`config.mk`:
```
export PLATFORM = asap7
export DESIGN_NAME = midi_msg_parser
export DESIGN_NICKNAME = d
export VERILOG_FILES = /design/src/rtl/midi_pkg.sv /design/src/rtl/midi_status_len.sv /design/src/rtl/midi_msg_parser.sv
export SDC_FILE = /design/constraint.sdc
export NUM_CORES = 1
export LEC_CHECK = 0
export ABC_AREA = 1
export BUFFER_PORTS_ARGS = -buffer_cell BUFx2_ASAP7_75t_R
export CELL_PAD_IN_SITES_DETAIL_PLACEMENT = 0
export CELL_PAD_IN_SITES_GLOBAL_PLACEMENT = 1
export CORE_AREA = 1.2 1.2 13.8 14
export CORNER = TC
export CTS_CLUSTER_DIAMETER = 50
export CTS_CLUSTER_SIZE = 28
export DETAILED_ROUTE_END_ITERATION = 12
export DIE_AREA = 0 0 15 15.2
export PLACE_DENSITY_LB_ADDON = 0.1
export RECOVER_POWER = 25
export SYNTH_ARGS = -nofsm -noshare
export SYNTH_HDL_FRONTEND = slang
export SYNTH_SLANG_ARGS = --single-unit
```
`constraint.sdc`:
```
# times in ps, capacitances in fF
create_clock -name clk -period 310 [get_ports clk]
set_input_delay 0 -clock clk [delete_from_list [all_inputs] [get_ports clk]]
set_output_delay 0 -clock clk [all_outputs]
set_load 2 [all_outputs]
```
`src/rtl/midi_pkg.sv`:
```
// Shared MIDI constants: status byte class boundaries, channel-voice message
// types and the receive parser state encoding.
package midi_pkg;

  localparam logic [7:0] STATUS_CHAN_MIN = 8'h80;
  localparam logic [7:0] SYSEX_START     = 8'hF0;
  localparam logic [7:0] SYSEX_EOX       = 8'hF7;
  localparam logic [7:0] RT_MIN          = 8'hF8;

  typedef enum logic [2:0] {
    MT_NOTE_OFF   = 3'd0,
    MT_NOTE_ON    = 3'd1,
    MT_POLY_AT    = 3'd2,
    MT_CC         = 3'd3,
    MT_PROGRAM    = 3'd4,
    MT_CHAN_AT    = 3'd5,
    MT_PITCH_BEND = 3'd6
  } msg_type_t;

  typedef enum logic [2:0] {
    CLS_DATA   = 3'd0,
    CLS_CHAN   = 3'd1,
    CLS_SYSEX  = 3'd2,
    CLS_SYSCOM = 3'd3,
    CLS_RT     = 3'd4
  } byte_class_t;

  typedef enum logic [1:0] {
    ST_NO_STATUS = 2'd0,
    ST_WAIT_D1   = 2'd1,
    ST_WAIT_D2   = 2'd2,
    ST_SYSEX     = 2'd3
  } state_t;

endpackage

```
`src/rtl/midi_status_len.sv`:
```
// Combinational MIDI byte classifier: returns the byte class and, for channel
// status bytes, the number of data bytes the message carries.
module midi_status_len
  import midi_pkg::*;
(
  input  logic [7:0] status_byte,
  output logic [2:0] byte_class,
  output logic [1:0] exp_len
);

  always_comb begin
    byte_class = CLS_DATA;
    exp_len    = 2'd0;
    // Real-time first: it overlaps the 0xF_ range of the system bytes.
    if (status_byte >= RT_MIN) begin
      byte_class = CLS_RT;
    end else if (status_byte == SYSEX_START) begin
      byte_class = CLS_SYSEX;
    end else if (status_byte > SYSEX_START && status_byte <= SYSEX_EOX) begin
      byte_class = CLS_SYSCOM;
    end else if (status_byte >= STATUS_CHAN_MIN) begin
      byte_class = CLS_CHAN;
      if (status_byte[6:4] == MT_PROGRAM || status_byte[6:4] == MT_CHAN_AT)
        exp_len = 2'd1;
      else
        exp_len = 2'd2;
    end
  end

endmodule

```
`src/rtl/midi_msg_parser.sv`:
```
// MIDI receive-side message assembler: running status, channel filter,
// note-on/velocity-0 normalisation, real-time pass-through, error counting.
module midi_msg_parser
  import midi_pkg::*;
#(
  parameter int ERR_CNT_WIDTH = 8
) (
  input  logic                     clk,
  input  logic                     rst,
  input  logic [7:0]               rx_data,
  input  logic                     rx_valid,
  input  logic                     rx_framing_error,
  input  logic [3:0]               cfg_channel,
  input  logic                     cfg_omni,
  output logic                     msg_valid,
  output logic [2:0]               msg_type,
  output logic [3:0]               msg_channel,
  output logic [6:0]               msg_data1,
  output logic [6:0]               msg_data2,
  output logic                     rt_valid,
  output logic [7:0]               rt_byte,
  output logic [ERR_CNT_WIDTH-1:0] err_count,
  output logic                     sysex_active
);

  logic [2:0] byte_class;
  logic [1:0] exp_len;

  midi_status_len u_status_len (
    .status_byte (rx_data),
    .byte_class  (byte_class),
    .exp_len     (exp_len)
  );

  state_t                   state_reg, state_next;
  logic [6:0]               status_reg, status_next;
  logic                     len2_reg, len2_next;
  logic [6:0]               data1_reg, data1_next;
  logic                     msg_valid_reg, msg_valid_next;
  logic [2:0]               msg_type_reg, msg_type_next;
  logic [3:0]               msg_channel_reg, msg_channel_next;
  logic [6:0]               msg_data1_reg, msg_data1_next;
  logic [6:0]               msg_data2_reg, msg_data2_next;
  logic                     rt_valid_reg, rt_valid_next;
  logic [7:0]               rt_byte_reg, rt_byte_next;
  logic [ERR_CNT_WIDTH-1:0] err_count_reg, err_count_next;

  logic       emit;
  logic [2:0] emit_type;
  logic [6:0] emit_d1;
  logic [6:0] emit_d2;

  always_ff @(posedge clk) begin
    if (rst) begin
      state_reg       <= ST_NO_STATUS;
      status_reg      <= '0;
      len2_reg        <= 1'b0;
      data1_reg       <= '0;
      msg_valid_reg   <= 1'b0;
      msg_type_reg    <= '0;
      msg_channel_reg <= '0;
      msg_data1_reg   <= '0;
      msg_data2_reg   <= '0;
      rt_valid_reg    <= 1'b0;
      rt_byte_reg     <= '0;
      err_count_reg   <= '0;
    end else begin
      state_reg       <= state_next;
      status_reg      <= status_next;
      len2_reg        <= len2_next;
      data1_reg       <= data1_next;
      msg_valid_reg   <= msg_valid_next;
      msg_type_reg    <= msg_type_next;
      msg_channel_reg <= msg_channel_next;
      msg_data1_reg   <= msg_data1_next;
      msg_data2_reg   <= msg_data2_next;
      rt_valid_reg    <= rt_valid_next;
      rt_byte_reg     <= rt_byte_next;
      err_count_reg   <= err_count_next;
    end
  end

  always_comb begin
    state_next       = state_reg;
    status_next      = status_reg;
    len2_next        = len2_reg;
    data1_next       = data1_reg;
    msg_valid_next   = 1'b0;
    msg_type_next    = msg_type_reg;
    msg_channel_next = msg_channel_reg;
    msg_data1_next   = msg_data1_reg;
    msg_data2_next   = msg_data2_reg;
    rt_valid_next    = 1'b0;
    rt_byte_next     = rt_byte_reg;
    err_count_next   = err_count_reg;
    emit             = 1'b0;
    emit_d1          = '0;
    emit_d2          = '0;
    emit_type        = status_reg[6:4];

    if (rx_framing_error) begin
      // A bad stop bit poisons whatever was being assembled, including the byte.
      state_next  = ST_NO_STATUS;
      status_next = '0;
      data1_next  = '0;
      if (err_count_reg != {ERR_CNT_WIDTH{1'b1}})
        err_count_next = err_count_reg + ERR_CNT_WIDTH'(1);
    end else if (rx_valid) begin
      case (byte_class)
        CLS_RT: begin
          rt_valid_next = 1'b1;
          rt_byte_next  = rx_data;
        end
        CLS_CHAN: begin
          status_next = rx_data[6:0];
          len2_next   = (exp_len == 2'd2);
          state_next  = ST_WAIT_D1;
        end
        CLS_SYSEX: begin
          status_next = '0;
          state_next  = ST_SYSEX;
        end
        CLS_SYSCOM: begin
          status_next = '0;
          state_next  = ST_NO_STATUS;
        end
        default: begin
          if (state_reg == ST_WAIT_D1) begin
            if (len2_reg) begin
              data1_next = rx_data[6:0];
              state_next = ST_WAIT_D2;
            end else begin
              emit    = 1'b1;
              emit_d1 = rx_data[6:0];
            end
          end else if (state_reg == ST_WAIT_D2) begin
            emit       = 1'b1;
            emit_d1    = data1_reg;
            emit_d2    = rx_data[6:0];
            state_next = ST_WAIT_D1;
          end
        end
      endcase
    end

    if (emit_type == MT_NOTE_ON && emit_d2 == 7'd0)
      emit_type = MT_NOTE_OFF;

    // Filtered messages still advance running status above; only the pulse is dropped.
    if (emit && (cfg_omni || status_reg[3:0] == cfg_channel)) begin
      msg_valid_next   = 1'b1;
      msg_type_next    = emit_type;
      msg_channel_next = status_reg[3:0];
      msg_data1_next   = emit_d1;
      msg_data2_next   = emit_d2;
    end
  end

  assign msg_valid    = msg_valid_reg;
  assign msg_type     = msg_type_reg;
  assign msg_channel  = msg_channel_reg;
  assign msg_data1    = msg_data1_reg;
  assign msg_data2    = msg_data2_reg;
  assign rt_valid     = rt_valid_reg;
  assign rt_byte      = rt_byte_reg;
  assign err_count    = err_count_reg;
  assign sysex_active = (state_reg == ST_SYSEX);

endmodule

```
==> results of run 1 <==
critical path: stages, from the launching register on:
cell	delay, ps
DFFHQNx1	77
INVx8	20
AND3x1	32
AND3x1	37
INVx1	44
AO21x1	38
AOI21x1	13
BUFx2	19
power groups by stage:
stage	sequential, mW	clock [mW]	combinational (mW)
finish	0.217	0.108	0.0493
global route	0.217	0.118	0.0524
floorplan	0.226	0	0.0380
CTS	0.217	0.113	0.0501
global placement	0.227	0	0.0449
detailed placement	0.227	0	0.0449
kinds of logic after synthesis:
group	count (synthesis)
AO/OA/AOI/OAI	101
XOR/XNOR	7
buffers and inverters	84
flip-flops	56
AND/OR/NAND/NOR	117
per-layer routing:
layer	vias to the layer above	share of wire [%]
M5	0	4.1
M6	0	0
M1	1293	-
M2	1584	48
M7	-	0
M3	96	44
M4	40	4.3
cell type report:
cell class	instances	area, µm²
sequential	56	16.3
clock buffer	6	0.583
timing repair buffer	86	6.46
multi-input combinational	225	24.1
inverter	64	3.05
fill	809	102
clock inverter	2	0.190
tap	92	2.68
metrics by stage:
step           setup slack (ps)  hold WS (ps)
2_1_floorplan              51.7          9.28
3_3_place_gp               36.8          40.2
3_5_place_dp               35.9          39.9
4_1_cts                    19.8          1.43
5_1_grt                    7.62         0.628
6_report                   19.4          3.74
worst max-delay path by stage:
stage,end,cells after the start,slack [ps]
floorplan,msg_channel[0]$_SDFFE_PP0P_,9,52
global placement,data1_reg[3]$_SDFFE_PP0P_,6,37
detailed placement,data1_reg[3]$_SDFFE_PP0P_,6,36
CTS,data1_reg[3]$_SDFFE_PP0P_,7,20
global route,data1_reg[3]$_SDFFE_PP0P_,7,8
finish,data1_reg[3]$_SDFFE_PP0P_,7,19
cell usage in the layout (no fill, tap or decap):
cell type  count
NAND3x1        9
NOR2x2         5
OA21x2         6
NOR2x1        33
BUFx2         82
AOI21x1       50
BUFx4          5
AND3x1        10
INVx3          2
INVx5          1
AO32x1         1
DFFHQNx1      56
AO21x2         5
INVx1         57
AO21x1        13
NAND3x2        1
INVx2          4
OAI21x1       26
NOR3x1         1
INVx8          1
XOR2x2         7
INVx6          1
AND5x1         1
OR3x1         10
BUFx10         1
AND3x4         1
BUFx3          4
OR2x2          1
NAND2x2        2
NAND2x1       34
AND2x2         9
==> results.json, run 1 <==
{
  "cap_violations": 0,
  "drt_first_pass_iters": 2,
  "power.switching_mw": 0.104,
  "syn_inst": 365,
  "tightestPinTransition_ps": 148,
  "rows": 46,
  "grtUsagem4_pct": 1.66,
  "startpoint_type": "register",
  "crit_path_start": "state_reg[0]$_SDFFE_PP0P_",
  "slew_headroom_pct": 53.7,
  "pin_count": 57,
  "synth_top_area_share_pct": 35.3,
  "yosys-top-cells-count": "57 x INVx1, 56 x DFFHQNx1, 50 x AOI21x1",
  "clkPwrFrac_pct": 28.9,
  "layout-drive-gt1-share_pct": 31.4,
  "ys.flop_type": "DFFHQNx1",
  "required_ps": 362,
  "synth_fa_ha_area_share_pct": 0,
  "grt_pass1_wl_um": 1460,
  "clock_latency_ps": 62,
  "grt.busiest_layer": "M2",
  "p_int_mw": 0.270,
  "hp-class": "input pin to register",
  "remaining_drc_errors": 0,
  "power.total_mw": 0.375,
  "ir_drop_mv": 2.13,
  "coreArea_um2": 156,
  "wl_per_cell_um": 1.71,
  "htreeDepth": 2,
  "diodes": 0,
  "routabilityCongestion": 0.546,
  "post-route-util_pct": 34.3,
  "synth-seq-cells": 56,
  "fin_crit_ps": 291,
  "cts_tree": "done",
  "clk_path_buf_depth": 2,
  "crit_type": "register to register",
  "synth_area_per_cell_um2": 0.127,
  "synth_comb_area_leader": "simple AND/OR/NAND/NOR gates",
  "area_growth_pct": 15.2,
  "die_w_um": 15,
  "dpl.cell_count": 498,
  "synthTopCellsByArea": "DFFHQNx1 35%, AOI21x1 13%, OAI21x1 6.5%, NAND2x1 6.4%, NOR2x1 6.2%",
  "num_vias": 3013,
  "maxSlewViolCount": 0,
  "power_frac_seq_pct": 58.0,
  "finish.instance_area_um2": 53.4,
  "hold_end": "err_count[7]$_SDFFE_PP0P_",
  "worst_ep_arrival_time_ps": 343,
  "path_clk_slew_ps": 33,
  "postPlaceCellArea_um2": 50.8,
  "critical_path.max_fanout": 11,
  "powerDensity_mw_per_mm2": 7020,
  "yosys_warnings": 1,
  "min_from": "rx_framing_error",
  "synth_area_um2": 46.3,
  "detail_route.iter0.violations": 32,
  "ctsHoldBuffers": 25,
  "fin_cells": 531,
  "wl_m4_um": 39,
  "period_share_pct": 93.7,
  "initial_core_util_pct": 29.8,
  "crit-reg2reg-launch": "state_reg[0]$_SDFFE_PP0P_",
  "numCtsBuffers": 5,
  "wl_um": 907,
  "switching_share_pct": 27.8,
  "grt-ovfl-total": 0,
  "p_comb_share_pct": 13.1,
  "setup.worst_path.end_class": "register",
  "portBuffers": 56,
  "async_reset_ff_share_pct": 0,
  "grt_max_degree": 40,
  "finClkSkew_ps": 4.44,
  "yosys.area_share.xor_xnor_pct": 2.42,
  "clock_sinks": 56,
  "m2_usage_pct": 12.1,
  "routed-wl-m3_um": 397,
  "hold_viol_final": 0,
  "die-area_um2": 228,
  "fin_setup_tns_ps": 0,
  "r2r-end": "data1_reg[3]$_SDFFE_PP0P_",
  "yosys.cell_count.top_type": "INVx1",
  "fmax_mhz": 3440,
  "synth_cell_types": 33,
  "grt_util_m3_pct": 9.39,
  "dieHeight_um": 15.2,
  "power_leakage_nw": 47.6,
  "r2r_slack_ps": 19,
  "synth_compound_area_share_pct": 24.3,
  "yosysTopAreaCell": "DFFHQNx1",
  "routed_via_density": 5.67,
  "synthSimpleGateAreaFrac_pct": 25.3,
  "ant_nets": 0,
  "setup_viol": 0,
  "grt_pass1_vias": 2934,
  "cts_setup_buffers": 0,
  "min_path_cells": 4,
  "cts_root_buffer": "BUFx4",
  "rsz0062_at_grt": "false",
  "hpwl_um": 710,
  "wl_m2_um": 432,
  "track_usage_pct": 5.08,
  "synthesis.nets": 382,
  "cts_resized": 0,
  "ys_seq_area_share_pct": 35.3,
  "status": "complete, no violations",
  "ff2ff_path_depth": 7,
  "nNetsFinal": 455
}
Note: power is estimated with default switching activity, not from simulation.
==> run 2: changes to the inputs <==
Settings changed: CTS_CLUSTER_DIAMETER 50 to not set, SETUP_SLACK_MARGIN set to 40.0.
==> run 2 against run 1 <==
- clock skew grew 0.14 ps
- die area is the same
- clock power is essentially flat
- critical endpoint is now msg_data1[6]$_SDFFE_PP0P_
==> results.json, run 2 (same netlist as run 1, synthesis figures left out) <==
{
  "status": "complete, no violations",
  "power.total_mw": 0.375,
  "powerDensity_mw_per_mm2": 7020,
  "ff2ff_path_depth": 7,
  "path_clk_slew_ps": 33,
  "startpoint_type": "register",
  "power_leakage_nw": 47.9,
  "layout-drive-gt1-share_pct": 31.9,
  "crit_path_start": "state_reg[0]$_SDFFE_PP0P_",
  "grt_pass1_wl_um": 1460,
  "min_path_cells": 5,
  "hold_viol_final": 0,
  "cts_root_buffer": "BUFx4",
  "portBuffers": 56,
  "p_comb_share_pct": 13.2,
  "fin_setup_tns_ps": 0,
  "coreArea_um2": 156,
  "power.switching_mw": 0.105,
  "hpwl_um": 710,
  "final_common_cell": "BUFx2",
  "cpPeakStageDelay_ps": 79,
  "switching_share_pct": 27.9,
  "area_growth_pct": 15.5,
  "drt_first_pass_iters": 3,
  "period_share_pct": 85.0,
  "rsz0062_at_grt": "false",
  "clk_path_buf_depth": 2,
  "dieHeight_um": 15.2,
  "clock_sinks": 56,
  "ir_drop_mv": 2.13,
  "die-area_um2": 228,
  "required_ps": 358,
  "post-route-util_pct": 34.4,
  "finClkSkew_ps": 4.58,
  "critical_path.max_fanout": 39,
  "slew_headroom_pct": 53.8,
  "tightestPinTransition_ps": 148,
  "initial_core_util_pct": 29.8,
  "setup_viol": 0,
  "nFillCells": 809,
  "setup.worst_path.end_class": "register",
  "detail_route.iter0.violations": 18,
  "fmax_mhz": 3800,
  "cts_tree": "done",
  "final_cell_mix": "81 x BUFx2, 56 x INVx1, 55 x DFFHQNx1, 50 x AOI21x1, 34 x NAND2x1",
  "htreeDepth": 2,
  "grt-ovfl-total": 0,
  "grt_max_degree": 40,
  "min_from": "rx_data[1]",
  "crit-reg2reg-launch": "state_reg[0]$_SDFFE_PP0P_",
  "worst_ep_arrival_time_ps": 311,
  "wl_m4_um": 38,
  "clkPwrFrac_pct": 28.9,
  "cap_violations": 0,
  "maxSlewViolCount": 0,
  "nNetsFinal": 455,
  "num_vias": 2998,
  "pin_count": 57,
  "wl_per_cell_um": 1.70,
  "die_w_um": 15,
  "routabilityCongestion": 0.546,
  "wl_um": 903,
  "path_cells": "INVx8 -> NOR2x1 -> OA21x2 -> NAND2x2 -> BUFx12f -> OAI21x1 -> AOI21x1",
  "track_usage_pct": 5.07,
  "crit_slowest_cell": "DFFHQNx2",
  "ant_nets": 0,
  "wl_m2_um": 431,
  "routed_via_density": 5.65,
  "diodes": 0,
  "hp-class": "input pin to register",
  "numCtsBuffers": 5,
  "rows": 46,
  "crit_type": "register to register",
  "routed-wl-m3_um": 396,
  "power_frac_seq_pct": 57.9,
  "remaining_drc_errors": 0,
  "clock_latency_ps": 62,
  "p_int_mw": 0.271,
  "grt_pass1_vias": 2918,
  "fin_crit_ps": 263
}
## run 2: worst paths after layout
kind / end / slack (ps)
max reg2reg: msg_data1[6]$_SDFFE_PP0P_ / 47
max: msg_data1[6]$_SDFFE_PP0P_ / 47
min: rt_byte[1]$_SDFFE_PP0P_ / 4
min reg2reg: msg_data1[1]$_SDFFE_PP0P_ / 52
## run 2: per-stage QoR
step / setup slack, ps / instances / instance area, µm² / hold WS [ps]
6_report: 46.5 / 531 / 53.5 / 3.77
5_1_grt: 41.4 / 531 / 53.5 / 0.628
4_1_cts: 43.7 / 530 / 53.4 / 1.43
3_5_place_dp: 35.9 / 498 / 50.8 / 39.9
3_3_place_gp: 36.8 / 498 / 50.8 / 40.2
2_1_floorplan: 51.7 / 365 / 46.3 / 9.28
## run 2: layer usage
| metal | track usage [%] | vias to the layer above | part of all wire, % |
|---|---|---|---|
| M7 | 0 | - | 0 |
| M6 | 0 | 0 | 0 |
| M5 | 1.64 | 0 | 4.1 |
| M4 | 1.66 | 37 | 4.2 |
| M3 | 9.28 | 94 | 44 |
| M2 | 12.2 | 1574 | 48 |
| M1 | - | 1293 | - |
## run 2: layout make-up
| class | instances | area, µm² | area share [%] |
|---|---|---|---|
| multi-input cells | 225 | 24.1 | 45.0 |
| flip-flops and latches | 56 | 16.3 | 30.6 |
| repair buffers | 86 | 6.53 | 12.2 |
| inverters | 64 | 3.06 | 5.73 |
| well taps | 92 | 2.68 | 5.02 |
| clock buffers | 6 | 0.583 | 1.09 |
| clock inverters | 2 | 0.190 | 0.354 |
## run 2: critical path: cells and delay by family, from the launching register on
family                 cells  cell delay, ps
and+or+nand+nor            2              37
buffers and inverters      2              45
DFF                        1              79
AOI/OAI and AO/OA          3              73
## run 2: power groups by stage
stage / clock network (mW) / logic, mW / registers (mW)
CTS: 0.113 / 0.0501 / 0.217
floorplan: 0 / 0.0380 / 0.226
finish: 0.109 / 0.0495 / 0.217
detailed placement: 0 / 0.0449 / 0.227
global placement: 0 / 0.0449 / 0.227
global route: 0.118 / 0.0526 / 0.217
## run 2: what timing repair did
action | 4_1_cts | 5_1_grt
hold buffers | 24 | 0
endpoints found under the setup margin | 5 | 19
hold endpoints to repair | 40 | 0
gates resized for setup | 2 | 1
setup buffers | 0 | 1
==> run 3: changes to the inputs <==
Clock period 310 ps to 230 ps, I/O delays scaled along.
==> run 3 against run 2 <==
- the flow now finishes with violations (setup timing)
- critical path type unchanged
- highest routed layer unchanged
- worst setup slack got worse by 56 ps
- critical endpoint is now msg_data1[5]$_SDFFE_PP0P_
- final cell count rose by 7.3%
- total power rose by 52%
==> results.json, run 3 (same netlist as run 1, synthesis figures left out) <==
{
  "startpoint_type": "register",
  "min_from": "rx_data[2]",
  "pin_count": 57,
  "required_ps": 280,
  "rows": 46,
  "fin_ws_ps": -9.00,
  "dpl.cell_count": 533,
  "fin_setup_tns_ps": -141,
  "nNetsFinal": 494,
  "final_cell_mix": "79 x BUFx2, 55 x DFFHQNx1, 51 x INVx1, 50 x AOI21x1, 39 x BUFx3",
  "clock_latency_ps": 64,
  "cpPeakStageDelay_ps": 79,
  "preCtsSetupSlack_ps": -9.82,
  "wl_per_cell_um": 1.66,
  "cts_tree": "done",
  "fin_cells": 570,
  "crit_slowest_cell": "DFFHQNx2",
  "grt-ovfl-total": 0,
  "ant_nets": 0,
  "status": "complete, but fails checks",
  "crit-reg2reg-launch": "state_reg[0]$_SDFFE_PP0P_",
  "crit_family": "flip-flops",
  "grt_max_degree": 23,
  "hpwl_um": 760,
  "powerDensity_mw_per_mm2": 9780,
  "power_leakage_nw": 57.9,
  "critical_path.max_fanout": 8,
  "die_w_um": 15,
  "clock_sinks": 56,
  "diodes": 0,
  "grt_pass1_wl_um": 1550,
  "crit_buf_inv": 3,
  "drt_first_pass_iters": 2,
  "postPlaceCellArea_um2": 54.2,
  "rsz0062_at_grt": "true",
  "routed_via_density": 5.54,
  "clk_path_buf_depth": 2,
  "ir_drop_mv": 3.97,
  "fmax_mhz": 4180,
  "crit_top_cell": "NAND2x2",
  "crit_path_start": "state_reg[0]$_SDFFE_PP0P_",
  "detail_route.iter0.violations": 32,
  "period_share_pct": 104,
  "track_usage_pct": 5.41,
  "cap_violations": 0,
  "wl_m2_um": 448,
  "final_common_cell": "BUFx2",
  "maxSlewViolCount": 0,
  "grt_pass1_vias": 3065,
  "portBuffers": 56,
  "routabilityCongestion": 0.530,
  "coreArea_um2": 156,
  "dieHeight_um": 15.2,
  "layout-drive-gt1-share_pct": 39.5,
  "area_growth_pct": 26.1,
  "slew_headroom_pct": 49.5,
  "fin_crit_ps": 239,
  "htreeDepth": 2,
  "num_vias": 3157,
  "remaining_drc_errors": 0,
  "path_clk_slew_ps": 35,
  "tightestPinTransition_ps": 162,
  "hold_viol_final": 0,
  "numCtsBuffers": 5,
  "worst_ep_arrival_time_ps": 289,
  "finish.instance_area_um2": 58.4,
  "initial_core_util_pct": 29.8,
  "cts_root_buffer": "BUFx4",
  "setup.worst_path.end_class": "register",
  "finClkSkew_ps": 6.58,
  "setup_viol": 27,
  "wl_um": 948,
  "routed-wl-m3_um": 406,
  "die-area_um2": 228,
  "whs_ps": 3.90,
  "hp-class": "input pin to register",
  "wl_m4_um": 55,
  "violations": "setup timing",
  "crit_type": "register to register",
  "path_cells": "INVx8 -> AND3x4 -> OA21x2 -> NAND2x2 -> BUFx6f -> INVx5 -> NAND2x2 -> OAI21x1"
}
run 3: cell count changes in the layout (fill, tap and decap cells not counted), moves of 2 or more:
cell,previous run,this run
BUFx6f,0,6
INVx2,5,7
AND3x4,1,4
INVx1,56,51
BUFx2,81,79
AND3x1,10,7
BUFx3,5,39
run 3: where the power goes:
group	leakage, nW	switching, mW	internal (mW)
Combinational	43.8	0.0429	0.0305
Clock	1.76	0.101	0.104
Sequential	12.3	0.00260	0.290
Total	57.9	0.147	0.425
run 3: metrics by stage:
step | power (mW) | utilization [%]
after CTS | 0.575 | 37.1
after detailed placement | 0.371 | 34.8
after global placement | 0.371 | 34.8
after global routing | 0.588 | 37.5
after floorplan | 0.356 | -
final | 0.572 | 37.5
run 3: what timing repair did:
action / CTS / global route
gates resized for setup: 5 / 14
setup buffers: 3 / 3
endpoints found under the setup margin: 42 / 43
hold buffers: 23 / 0
pin swaps: 8 / 10
hold endpoints to repair: 36 / 0
run 3: layout make-up:
cell class                      instances  area [µm²]
Clock buffer                            7        1.15
Multi-Input combinational cell        225        24.6
Fill cell                             804        97.2
Sequential cell                        56        16.3
Inverter                               64        3.21
Clock inverter                          1       0.321
Tap cell                               92        2.68
Timing Repair Buffer                  125        10.2
run 3: layer usage:
layer | vias to the layer above | GRT usage [%] | part of all wire (%)
M7 | - | 0 | 0
M6 | 0 | 0 | 0
M5 | 0 | 1.83 | 4.0
M4 | 35 | 1.92 | 5.8
M3 | 101 | 9.59 | 43
M2 | 1650 | 13.2 | 47
M1 | 1371 | - | -
run 3: worst reg2reg max path, delay by kind of cell (launching register included):
kind | cells | stage delay [ps]
AO/OA/AOI/OAI | 2 | 41
buffers and inverters | 3 | 54
flip-flops | 1 | 79
AND/OR/NAND/NOR | 3 | 52
run 3: worst paths after layout:
check | to | cells after the start | slack, ps
worst min register to register | msg_data1[0]$_SDFFE_PP0P_ | 1 | 52
worst min-delay path | rt_byte[2]$_SDFFE_PP0P_ | 5 | 4
worst max-delay path | msg_data1[5]$_SDFFE_PP0P_ | 8 | -9
worst max register to register | msg_data1[5]$_SDFFE_PP0P_ | 8 | -9
